File: src/rtl/i2c_slave_pkg.sv
// Shared types and defaults for the I2C slave controller.
package i2c_slave_pkg;

  localparam int         BYTE_W             = 8;
  localparam logic [6:0] DEF_SLAVE_ADDR     = 7'h20;
  localparam int         DEF_NUM_REGS       = 16;
  localparam int         DEF_TIMEOUT_CYCLES = 4096;

  typedef enum logic [3:0] {
    IDLE      = 4'd0,
    ADDR      = 4'd1,
    ADDR_ACK  = 4'd2,
    REG       = 4'd3,
    REG_ACK   = 4'd4,
    WR_DATA   = 4'd5,
    WR_ACK    = 4'd6,
    RD_DATA   = 4'd7,
    RD_ACK    = 4'd8,
    WAIT_STOP = 4'd9
  } i2c_state_t;

endpackage

File: src/rtl/i2c_bus_timer.sv
// Bus-idle watchdog: down-counter reloaded on clr_i, expire_o pulses at terminal count.
module i2c_bus_timer
  import i2c_slave_pkg::*;
#(
  parameter int TIMEOUT_CYCLES = DEF_TIMEOUT_CYCLES
) (
  input  logic clock,
  input  logic reset,
  input  logic clr_i,
  output logic expire_o
);

  localparam int            CW   = $clog2(TIMEOUT_CYCLES);
  localparam logic [CW-1:0] LOAD = CW'(TIMEOUT_CYCLES - 1);

  logic [CW-1:0] cnt_q, cnt_d;

  always_comb begin
    cnt_d = cnt_q - 1'b1;
    if (clr_i || (cnt_q == '0)) begin
      cnt_d = LOAD;
    end
  end

  always_ff @(posedge clock or posedge reset) begin
    if (reset) begin
      cnt_q <= LOAD;
    end else begin
      cnt_q <= cnt_d;
    end
  end

  assign expire_o = !clr_i && (cnt_q == '0);

endmodule

File: src/rtl/i2c_slave_ctrl.sv
// Control FSM sequencing the I2C slave datapath from synchronized SCL strobes and START/STOP flags.
// Optional bus-idle timeout is built in when I2C_SLAVE_TIMEOUT_EN is defined.
module i2c_slave_ctrl
  import i2c_slave_pkg::*;
#(
  parameter logic [6:0] SLAVE_ADDR = DEF_SLAVE_ADDR,
  parameter int         NUM_REGS   = DEF_NUM_REGS
`ifdef I2C_SLAVE_TIMEOUT_EN
  , parameter int       TIMEOUT_CYCLES = DEF_TIMEOUT_CYCLES
`endif
) (
  input  logic              clock,
  input  logic              reset,
  input  logic              SCL_posedge_i,
  input  logic              SCL_negedge_i,
  input  logic              start_i,
  input  logic              stop_i,
  input  logic              bit_done_i,
  input  logic [BYTE_W-1:0] data_in_i,
  input  logic              ack_in_i,
  output logic              clear_start_o,
  output logic              clear_stop_o,
  output logic              cnt_clear_o,
  output logic              shift_en_o,
  output logic              sel_load_o,
  output logic              sel_inc_o,
  output logic              we_o,
  output logic              send_ack_o,
  output logic              out_en_o,
  output logic              busy_o,
  output logic              timeout_o
);

  localparam logic [BYTE_W:0] NUM_REGS_W = (BYTE_W + 1)'(NUM_REGS);

  i2c_state_t state_q, state_d;
  logic       rw_q, rw_d;
  logic       clear_start_q, clear_start_d;
  logic       clear_stop_q, clear_stop_d;
  logic       cnt_clear_q, cnt_clear_d;
  logic       timeout_q, timeout_d;
  logic       expire;
  logic       addr_match;
  logic       reg_ok;

  assign addr_match = (data_in_i[7:1] == SLAVE_ADDR);
  assign reg_ok     = ({1'b0, data_in_i} < NUM_REGS_W);

`ifdef I2C_SLAVE_TIMEOUT_EN
  logic timer_clr;
  assign timer_clr = SCL_posedge_i | SCL_negedge_i | (state_q == IDLE);

  i2c_bus_timer #(
    .TIMEOUT_CYCLES(TIMEOUT_CYCLES)
  ) u_bus_timer (
    .clock   (clock),
    .reset   (reset),
    .clr_i   (timer_clr),
    .expire_o(expire)
  );
`else
  logic unused_scl_posedge;
  assign unused_scl_posedge = SCL_posedge_i;
  assign expire             = 1'b0;
`endif

  // Flags stay set until our registered clear lands, so ignore them while that clear is in flight.
  always_comb begin
    state_d       = state_q;
    rw_d          = rw_q;
    clear_start_d = 1'b0;
    clear_stop_d  = 1'b0;
    cnt_clear_d   = 1'b0;
    timeout_d     = 1'b0;
    if (stop_i && !clear_stop_q) begin
      clear_stop_d  = 1'b1;
      clear_start_d = start_i && !clear_start_q;
      state_d       = IDLE;
    end else if (start_i && !clear_start_q) begin
      clear_start_d = 1'b1;
      cnt_clear_d   = 1'b1;
      state_d       = ADDR;
    end else if (expire) begin
      timeout_d   = 1'b1;
      cnt_clear_d = 1'b1;
      state_d     = IDLE;
    end else if (SCL_negedge_i) begin
      unique case (state_q)
        ADDR: begin
          if (bit_done_i) begin
            rw_d    = data_in_i[0];
            state_d = addr_match ? ADDR_ACK : WAIT_STOP;
          end
        end
        ADDR_ACK: begin
          cnt_clear_d = 1'b1;
          state_d     = rw_q ? RD_DATA : REG;
        end
        REG: begin
          if (bit_done_i) state_d = reg_ok ? REG_ACK : WAIT_STOP;
        end
        REG_ACK, WR_ACK: begin
          cnt_clear_d = 1'b1;
          state_d     = WR_DATA;
        end
        WR_DATA: begin
          if (bit_done_i) state_d = WR_ACK;
        end
        RD_DATA: begin
          if (bit_done_i) state_d = RD_ACK;
        end
        RD_ACK: begin
          if (ack_in_i) begin
            cnt_clear_d = 1'b1;
            state_d     = RD_DATA;
          end else begin
            state_d = WAIT_STOP;
          end
        end
        default: ;
      endcase
    end
  end

  always_ff @(posedge clock or posedge reset) begin
    if (reset) begin
      state_q       <= IDLE;
      rw_q          <= 1'b0;
      clear_start_q <= 1'b0;
      clear_stop_q  <= 1'b0;
      cnt_clear_q   <= 1'b0;
      timeout_q     <= 1'b0;
    end else begin
      state_q       <= state_d;
      rw_q          <= rw_d;
      clear_start_q <= clear_start_d;
      clear_stop_q  <= clear_stop_d;
      cnt_clear_q   <= cnt_clear_d;
      timeout_q     <= timeout_d;
    end
  end

  // Out-of-range pointer bytes are NACKed and must not disturb the pointer.
  assign shift_en_o    = (state_q == ADDR) || (state_q == REG) || (state_q == WR_DATA);
  assign sel_load_o    = (state_q == REG) && bit_done_i && reg_ok;
  assign sel_inc_o     = (state_q == WR_ACK) || ((state_q == RD_ACK) && ack_in_i);
  assign we_o          = (state_q == WR_DATA) && bit_done_i;
  assign send_ack_o    = (state_q == ADDR_ACK) || (state_q == REG_ACK) || (state_q == WR_ACK);
  assign out_en_o      = (state_q == RD_DATA);
  assign busy_o        = (state_q != IDLE);
  assign clear_start_o = clear_start_q;
  assign clear_stop_o  = clear_stop_q;
  assign cnt_clear_o   = cnt_clear_q;
  assign timeout_o     = timeout_q;

endmodule

File: config.mk
export PLATFORM = ihp-sg13g2
export DESIGN_NAME = i2c_slave_ctrl
export DESIGN_NICKNAME = d
export VERILOG_FILES = /design/src/rtl/i2c_slave_pkg.sv /design/src/rtl/i2c_bus_timer.sv /design/src/rtl/i2c_slave_ctrl.sv
export SDC_FILE = /design/constraint.sdc
export NUM_CORES = 1
export LEC_CHECK = 0
export BUFFER_PORTS_ARGS = -buffer_cell sg13g2_buf_2
export CAP_MARGIN = 15
export CORE_AREA = 20 20 83 86
export CTS_BUF_LIST = sg13g2_buf_16
export DETAILED_ROUTE_END_ITERATION = 7
export DIE_AREA = 0 0 103 106
export PLACE_DENSITY = 0.63
export SYNTH_ARGS = -nofsm -noshare
export SYNTH_HDL_FRONTEND = slang
export SYNTH_SLANG_ARGS = --single-unit
File: constraint.sdc
create_clock -name clock -period 1.3 [get_ports clock]
set_input_delay 0.13 -clock clock [delete_from_list [all_inputs] [get_ports clock]]
set_output_delay 0.13 -clock clock [all_outputs]
set_load 0.005 [all_outputs]
==> summary.txt, run 1 <==
Run status
  • Outcome: completed

Clocking
  • Clk Latency, worst-skew pair: 0.12 ns
  • CTS root buffer: buf_16
  • Hold_buf cts: 0
  • Clock sinks: 8
  • H-tree levels: 1
  • Worst-path clk slew: 0.02 ns
  • Setup bufs post-CTS: 0
  • Post_cts resized: 0
  • CTS tree: done
  • Worst-case clock buffer depth: 2
  • CTS Buf Count: 3

Cells and area
  • Final #Nets: 131
  • Diode count: 0
  • Commonest non-fill, non-tap cell in the layout: buf_2
  • Register area: 392 um^2
  • FILL cells: 249
  • Synthesis-to-finish area growth: 24.4%
  • Area occupied by multi-input gates: 657 um^2
  • Share of cells above drive strength 1: 0.283
  • Most frequent cells in the layout: 24 x buf_2, 16 x nor2_1, 8 x dfrbpq_1

Drt
  • Metal4 routed WL: 31 um
  • Metal2 wire length: 1570 um
  • DR iter-0 viols: 63
  • Detailed Route WL: 2690 um
  • Post-route ant nets: 0
  • Routed wire per std cell: 23.8 um
  • Drt pass-1 iters: 4
  • DRC Markers: 0
  • Metal3 WL: 1080 um
  • Vias per inst: 5.72
  • Via count: 646

Floorplanning
  • Die W: 103 um
  • Io pins: 27
  • N_taps: 0
  • Full die area: 10,900 um^2
  • Die Span Y: 106 um
  • CORE AREA: 3770 um^2
  • Starting Density: 0.315
  • Num rows: 16

Power
  • Leak: 0.150 uW
  • Power per standard cell area: 791 nW/um^2
  • Peak VDD IR: 1.42 mV

GRT
  • Global-route usage over all layers: 0.0343
  • Largest net degree at the start of global routing: 9
  • Vias in the first global route: 661
  • Grt total ovfl: 0
  • First-pass GRT wire length: 4180 um
  • Initial antenna violation count: 0

Synth
  • Cells after Synth: 86
  • Sequential share of the synthesized area: 0.329
  • Yosys reg bits: 8
  • Mapped Avg Cell Area: 13.8 um^2
  • Synth Cell Area: 1190 um^2
  • Net count after synthesis: 102
  • Syn. warnings: 1
  • Synth cell types: 31
  • Top FF cell, synth: dfrbpq_1

Worst setup path
  • CP top delay family: simple AND/OR/NAND/NOR gates
  • Crit-path max cell delay: 0.24 ns
  • R2R depth: 5
  • Critical Path RT: 1.17 ns
  • Setup crit start kind: register
  • Critical path arrival: 0.94 ns
  • Worst path cell trace: buf_1, nand2b_1, nor2_1, and3_1, buf_2
  • CP Buf/Inv Count: 2
  • R2r setup slk: 0.24 ns
  • R2R Path Start: state_q[1]$_DFFE_PP0P_
  • Crit end category: output port
  • Critical path type: register to output port
  • Slowest-stage cell, CP: dfrbpq_1
  • Critical R2R Capture: state_q[0]$_DFFE_PP0P_
  • Worst Path Max Fanout: 6

Worst hold path
  • HP Class: input port to register
  • Hold Path End: rw_q$_DFFE_PP0P_
  • Worst hold start: data_in_i[0]
  • Hold Path Cell Cnt: 2

Timing
  • Final Slew Violations: 0
  • Fin Clk Skew: 0.000229 ns
  • Max-fanout violation count: 0
  • Relative slew slack: 0.916
  • Final Cycle Share: 0.821
  • Fin Hold WS: 0.204 ns
  • Max Clock Freq: 937 MHz
  • # setup viols final: 0
  • Setup TNS: 0 ns
  • Least-Margin Pin Slew: 0.211 ns
  • Post-layout minimum cycle time: 1.07 ns
  • RSZ-0062 raised after global routing: no
  • Fin. Hold Viols: 0

Place
  • HPWL after DPL: 2300 um
  • GPL Wtd Cong: 0.561
  • Port Buffers: 24

Run
  • Max Cap Viol: 0
[synth_stat cells, types with 3 or more instances]
cell	count	area, um^2
nor2b_1	3	27.2
a21oi_1	4	36.3
dfrbpq_1	8	392
nor3_1	4	36.3
o21ai_1	3	27.2
nand4_1	3	32.7
inv_1	5	27.2
a221oi_1	6	87.1
nand2b_1	4	36.3
nand2_1	5	36.3
nor2_1	16	116
[cell type report]
| cell class | count | area share |
|---|---|---|
| Inverter | 6 | 0.0233 |
| Clock buffer | 3 | 0.0919 |
| Timing Repair Buffer | 29 | 0.172 |
| Sequential cell | 8 | 0.265 |
| Multi-Input combinational cell | 66 | 0.444 |
| Tie cell | 1 | 0.00490 |
[logic make-up after synthesis]
kind of cell    count (synthesis)  share of synthesized area
flops                           8                      0.329
other cells                     1                    0.00610
buf+inv                        11                      0.113
simple gates                   49                      0.377
mux                             2                     0.0305
compound gates                 15                      0.145
[worst max-delay path by stage]
stage,startpoint,endpoint,cells past startpoint
after floorplan,state_q[1]$_DFFE_PP0P_,state_q[2]$_DFFE_PP0P_,5
after global placement,state_q[1]$_DFFE_PP0P_,state_q[0]$_DFFE_PP0P_,5
after detailed placement,state_q[2]$_DFFE_PP0P_,state_q[1]$_DFFE_PP0P_,4
after CTS,state_q[1]$_DFFE_PP0P_,sel_load_o,5
after global routing,state_q[1]$_DFFE_PP0P_,state_q[3]$_DFFE_PP0P_,5
final,state_q[1]$_DFFE_PP0P_,sel_load_o,5
[per-layer routing]
metal,GRT usage,vias to the layer above,share of wire
Metal1,-,362,-
Metal2,0.0975,272,0.59
Metal3,0.0474,12,0.40
Metal4,0,0,0.012
Metal5,0,-,0
[registers in the layout (all words and copies together) (netlist names)]
register       cells
clear_start_o      1
clear_stop_o       1
cnt_clear_o        1
rw_q               1
state_q            4
[report_power, final]
part / total, uW / switching [uW] / internal (uW)
Sequential: 441 / 38.7 / 402
Clock: 413 / 78.0 / 335
Combinational: 317 / 169 / 149
Total: 1170 / 285 / 885
[metrics by stage]
step                cells  setup slack, ns  area, um^2  total power (uW)  utilization
global placement      110            0.270        1340               753        0.356
detailed placement    110            0.237        1340               760        0.356
floorplan              86            0.363        1190               695            -
global route          113            0.120        1480              1220        0.392
CTS                   113            0.215        1480              1180        0.392
finish                113            0.233        1480              1170        0.392
Note: power is estimated with default switching activity, not from simulation.
==> run 2: changes to the inputs <==
==> constraint.sdc (replaced) <==
create_clock -name clock -period 1 [get_ports clock]
set_input_delay 0.1 -clock clock [delete_from_list [all_inputs] [get_ports clock]]
set_output_delay 0.1 -clock clock [all_outputs]
set_load 0.005 [all_outputs]
==> run 2 against run 1 <==
Sequential share of layout area fell by 1.2 points; first-iteration DRC count rose by 11%; utilization grew 2.6 points; highest routed layer unchanged; clock skew about the same; critical endpoint is now state_q[1]$_DFFE_PP0P_; flip-flop and latch count unchanged; register-to-register slack got worse by 0.20 ns; via count grew 7.0%.
==> summary.txt, run 2 (same netlist as run 1, synthesis figures left out) <==
Cells and area
  • Non-filler cells, final: 122
  • Synthesis-to-finish area growth: 32.8%
  • FILL cells: 249
  • Commonest non-fill, non-tap cell in the layout: buf_2
  • Largest register FFs: 4
  • Share of cells above drive strength 1: 0.344
  • Final core occ: 0.419
  • Largest Register: state_q
  • Final #Nets: 140
  • Most frequent cells in the layout: 27 x buf_2, 15 x nor2_1, 10 x buf_1
  • Diode count: 0

Place
  • HPWL after DPL: 2380 um
  • Port Buffers: 24
  • Inst Count DP: 118
  • GPL Wtd Cong: 0.558

Power
  • Power per standard cell area: 1000 nW/um^2
  • Leak: 0.146 uW
  • Peak VDD IR: 3.94 mV
  • Total power: 1580 uW

Worst setup path
  • CP Buf/Inv Count: 0
  • Setup crit start kind: register
  • R2R depth: 4
  • Worst Path Max Fanout: 5
  • R2r setup slk: 0.04 ns
  • CP top delay family: simple AND/OR/NAND/NOR gates
  • Worst path cell trace: or3_1, nand4_1, and2_2, a221oi_1
  • Critical R2R Capture: state_q[1]$_DFFE_PP0P_
  • WP depth: 4
  • Crit end category: register
  • Critical Path Sink: state_q[1]$_DFFE_PP0P_
  • Crit-path max cell delay: 0.21 ns
  • Critical Path Start: state_q[0]$_DFFE_PP0P_
  • Critical path type: register to register
  • Critical path arrival: 0.94 ns
  • Critical Path RT: 0.97 ns
  • R2R Path Start: state_q[0]$_DFFE_PP0P_
  • Slowest-stage cell, CP: dfrbpq_2

GRT
  • GR Util Metal2: 0.102
  • Top Usage Layer GRT: Metal2
  • Vias in the first global route: 726
  • Global-route usage over all layers: 0.0373
  • Initial antenna violation count: 0
  • GRT Metal3 Usage: 0.0546
  • First-pass GRT wire length: 4440 um
  • Grt total ovfl: 0
  • GRT Metal4 Usage: 0
  • Largest net degree at the start of global routing: 9

Drt
  • Routed wire per std cell: 22.9 um
  • Detailed Route WL: 2790 um
  • DRC Markers: 0
  • Vias per inst: 5.66
  • Post-route ant nets: 0
  • Drt pass-1 iters: 4
  • Via count: 691
  • DR iter-0 viols: 70

Timing
  • Fin. Hold Viols: 0
  • Max-fanout violation count: 0
  • Post-layout minimum cycle time: 0.965 ns
  • # setup viols final: 0
  • Final Cycle Share: 0.965
  • Fin Clk Skew: 0.000365 ns
  • RSZ-0062 raised after global routing: yes
  • Setup TNS: 0 ns
  • Final Slew Violations: 0
  • Relative slew slack: 0.913
  • Max Clock Freq: 1040 MHz
  • Least-Margin Pin Slew: 0.217 ns

Clocking
  • Worst-path clk slew: 0.02 ns
  • Clk Latency, worst-skew pair: 0.12 ns
  • Hold_buf cts: 0
  • H-tree levels: 1
  • CTS Buf Count: 3
  • Clock sinks: 8
  • CTS root buffer: buf_16
  • Worst-case clock buffer depth: 2
  • CTS tree: done

Worst hold path
  • HP Class: input port to register

Floorplanning
  • Starting Density: 0.315
  • CORE AREA: 3770 um^2
  • Io pins: 27
  • Num rows: 16
  • Die Span Y: 106 um
  • Full die area: 10,900 um^2
  • Die W: 103 um
  • N_taps: 0

Run
  • Max Cap Viol: 0

Run status
  • Outcome: completed
-- run 2: cell types whose count changed in the layout (fill, tap and decap cells not counted), sizes merged --
cell	previous run	this run
buf	32	41
-- run 2: per-stage QoR --
stage,setup slack (ns),area [um^2],hold slack [ns]
after CTS,0.00663,1550,0.168
final,0.0354,1580,0.171
after global routing,-0.0329,1580,0.168
after detailed placement,-0.00534,1400,0.300
after global placement,0.0185,1400,0.290
after floorplan,0.0630,1190,0.216
-- run 2: worst min-delay path by stage --
stage                            start  depth (start not counted)  slack, ns                      to
final                     data_in_i[0]                          2       0.17        rw_q$_DFFE_PP0P_
after global placement    data_in_i[0]                          2       0.29        rw_q$_DFFE_PP0P_
after floorplan                 stop_i                          1       0.22  clear_stop_o$_DFF_PP0_
after global routing      data_in_i[0]                          2       0.17        rw_q$_DFFE_PP0P_
after detailed placement  data_in_i[0]                          2       0.30        rw_q$_DFFE_PP0P_
after CTS                 data_in_i[0]                          2       0.17        rw_q$_DFFE_PP0P_
-- run 2: cell type report --
class / count / area (um^2) / area share
tie: 1 / 7.26 / 0.00459
multi-input combinational: 66 / 662 / 0.419
sequential: 8 / 399 / 0.253
inverter: 6 / 34.5 / 0.0218
timing repair buffer: 38 / 341 / 0.216
clock buffer: 3 / 136 / 0.0861
-- run 2: report_power, final --
| part | internal, uW | total (uW) | switching [uW] |
|---|---|---|---|
| Clock | 435 | 540 | 105 |
| Combinational | 233 | 472 | 239 |
| Sequential | 530 | 572 | 41.9 |
| Total | 1200 | 1580 | 385 |
-- run 2: repair_timing --
| action | CTS | global route |
|---|---|---|
| pin swaps | 2 | 5 |
| endpoints found under the hold margin | 0 | 0 |
| setup buffers | 0 | 1 |
| gates resized for setup | 2 | 8 |
| setup endpoints to repair | 3 | 7 |
-- run 2: routing by layer --
layer,part of all wire,routed length (um)
Metal2,0.57,1610
Metal3,0.42,1170
Metal4,0.0079,22
Metal5,0,0
==> run 3: changes to the inputs <==
--- a/config.mk
+++ b/config.mk
@@ -8,7 +8,6 @@
 export BUFFER_PORTS_ARGS = -buffer_cell sg13g2_buf_2
 export CAP_MARGIN = 15
 export CORE_AREA = 20 20 83 86
-export CTS_BUF_LIST = sg13g2_buf_16
 export DETAILED_ROUTE_END_ITERATION = 7
 export DIE_AREA = 0 0 103 106
 export PLACE_DENSITY = 0.63
==> constraint.sdc (replaced) <==
create_clock -name clock -period 1 [get_ports clock]
set_input_delay 0.15 -clock clock [delete_from_list [all_inputs] [get_ports clock]]
set_output_delay 0.15 -clock clock [all_outputs]
set_load 0.005 [all_outputs]
==> run 3 against run 2 <==
The run now ends with setup timing unresolved; worst hold slack gained 0.016 ns; power shrank 24%; die area is the same; via count grew 5.6%; sequential power is essentially flat; count of clock-buffer cells in the layout is the same; sequential share of layout area grew 0.69 points; highest routed layer unchanged; global-route usage is essentially flat; flip-flop and latch count is the same.
==> summary.txt, run 3 (same netlist as run 1, synthesis figures left out) <==
Run status
  • Outcome: finished, violations left
  • Failing checks: setup timing

Clocking
  • Worst-path clk slew: 0.05 ns
  • Clk Latency, worst-skew pair: 0.15 ns
  • H-tree levels: 1
  • CTS Buf Count: 3
  • Hold_buf cts: 0
  • Worst-case clock buffer depth: 2
  • CTS root buffer: buf_2
  • Clock sinks: 8
  • CTS tree: done

GRT
  • Grt total ovfl: 0
  • Vias in the first global route: 704
  • Global-route usage over all layers: 0.0369
  • First-pass GRT wire length: 4450 um
  • Largest net degree at the start of global routing: 9
  • Initial antenna violation count: 0

Worst setup path
  • Critical Path Sink: state_q[2]$_DFFE_PP0P_
  • Critical R2R Capture: state_q[2]$_DFFE_PP0P_
  • Critical path arrival: 1.02 ns
  • R2r setup slk: -0.004 ns
  • Critical path type: register to register
  • Worst Path Max Fanout: 6
  • Setup crit start kind: register
  • R2R depth: 4
  • R2R Path Start: state_q[0]$_DFFE_PP0P_
  • Crit end category: register
  • Critical Path RT: 1.02 ns
  • Critical Path Start: state_q[0]$_DFFE_PP0P_

Drt
  • Metal3 WL: 1160 um
  • Drt pass-1 iters: 4
  • DRC Markers: 0
  • Max Used Layer: Metal4
  • Routed wire per std cell: 23.3 um
  • Metal2 wire length: 1710 um
  • DR iter-0 viols: 33
  • Post-route ant nets: 0
  • Via count: 730
  • Metal4 routed WL: 89 um
  • Vias per inst: 5.75
  • Detailed Route WL: 2960 um

Cells and area
  • Commonest non-fill, non-tap cell in the layout: buf_2
  • Final core occ: 0.408
  • Share of cells above drive strength 1: 0.370
  • Synthesis-to-finish area growth: 29.3%
  • Largest register FFs: 4
  • Diode count: 0
  • Most frequent cells in the layout: 29 x buf_2, 16 x buf_1, 15 x nor2_1
  • Final #Nets: 145
  • Non-filler cells, final: 127
  • Largest Register: state_q

Floorplanning
  • Die W: 103 um
  • CORE AREA: 3770 um^2
  • N_taps: 0
  • Io pins: 27
  • Num rows: 16
  • Full die area: 10,900 um^2
  • Die Span Y: 106 um
  • Starting Density: 0.315

Place
  • Port Buffers: 24
  • Inst Count DP: 120
  • HPWL after DPL: 2340 um
  • GPL Wtd Cong: 0.558

Timing
  • Final Slew Violations: 0
  • Setup WS post-layout: -0.00382 ns
  • Max Clock Freq: 996 MHz
  • Final Cycle Share: 1.00
  • Max-fanout violation count: 0
  • Post-layout minimum cycle time: 1.00 ns
  • RSZ-0062 raised after global routing: yes
  • Relative slew slack: 0.912
  • Fin Clk Skew: 0.00549 ns
  • Fin. Hold Viols: 0
  • # setup viols final: 1
  • Least-Margin Pin Slew: 0.220 ns

Run
  • Max Cap Viol: 0

Power
  • Power per standard cell area: 782 nW/um^2
  • Leak: 0.144 uW
  • Peak VDD IR: 3.72 mV

Worst hold path
  • HP Class: input port to register
-- run 3: stage by stage --
stage	setup WS, ns	total power (uW)	instance area (um^2)	setup TNS (ns)	hold WS [ns]
2_1_floorplan	0.0630	903	1190	0	0.264
3_3_place_gp	0.0124	1010	1420	0	0.313
3_5_place_dp	0.00804	1010	1420	0	0.318
4_1_cts	0.00764	1160	1470	0	0.186
5_1_grt	-0.0547	1270	1540	-0.235	0.180
6_report	-0.00382	1200	1540	-0.00382	0.188
-- run 3: worst min path at each step --
stage,end,cells after the start,slack [ns],from
6_report,rw_q$_DFFE_PP0P_,2,0.19,data_in_i[0]
5_1_grt,rw_q$_DFFE_PP0P_,2,0.18,data_in_i[0]
4_1_cts,rw_q$_DFFE_PP0P_,2,0.19,data_in_i[0]
3_5_place_dp,rw_q$_DFFE_PP0P_,1,0.32,rw_q$_DFFE_PP0P_
3_3_place_gp,rw_q$_DFFE_PP0P_,1,0.31,rw_q$_DFFE_PP0P_
2_1_floorplan,clear_stop_o$_DFF_PP0_,1,0.26,clear_stop_o$_DFF_PP0_
-- run 3: metal layers --
metal / vias up / GRT usage
Metal3: 18 / 0.0546
Metal1: 390 / -
Metal5: - / 0
Metal4: 0 / 0
Metal2: 322 / 0.0998
-- run 3: where the power goes --
group          switching (uW)  internal, uW
logic                     250           256
registers                47.9           527
clock network            61.4          59.1
total                     360           843
-- run 3: final cells by class --
class,instances,area (um^2)
multi-input cells,66,695
tie cells,1,7.26
flip-flops and latches,8,399
inverters,6,34.5
clock buffers,3,27.2
repair buffers,43,376
fillers,259,2240
-- run 3: timing repair --
| action | 4_1_cts | 5_1_grt |
|---|---|---|
| gates resized for setup | 6 | 8 |
| setup buffers | 1 | 5 |
| pin swaps | 1 | 5 |
| endpoints found under the setup margin | 2 | 9 |
-- run 3: worst max-delay path, cell delays in order (launching register included) --
cell	delay [ns]
dfrbpq_2	0.23
or3_1	0.10
nand4_1	0.19
a221oi_1	0.24
a221oi_1	0.11
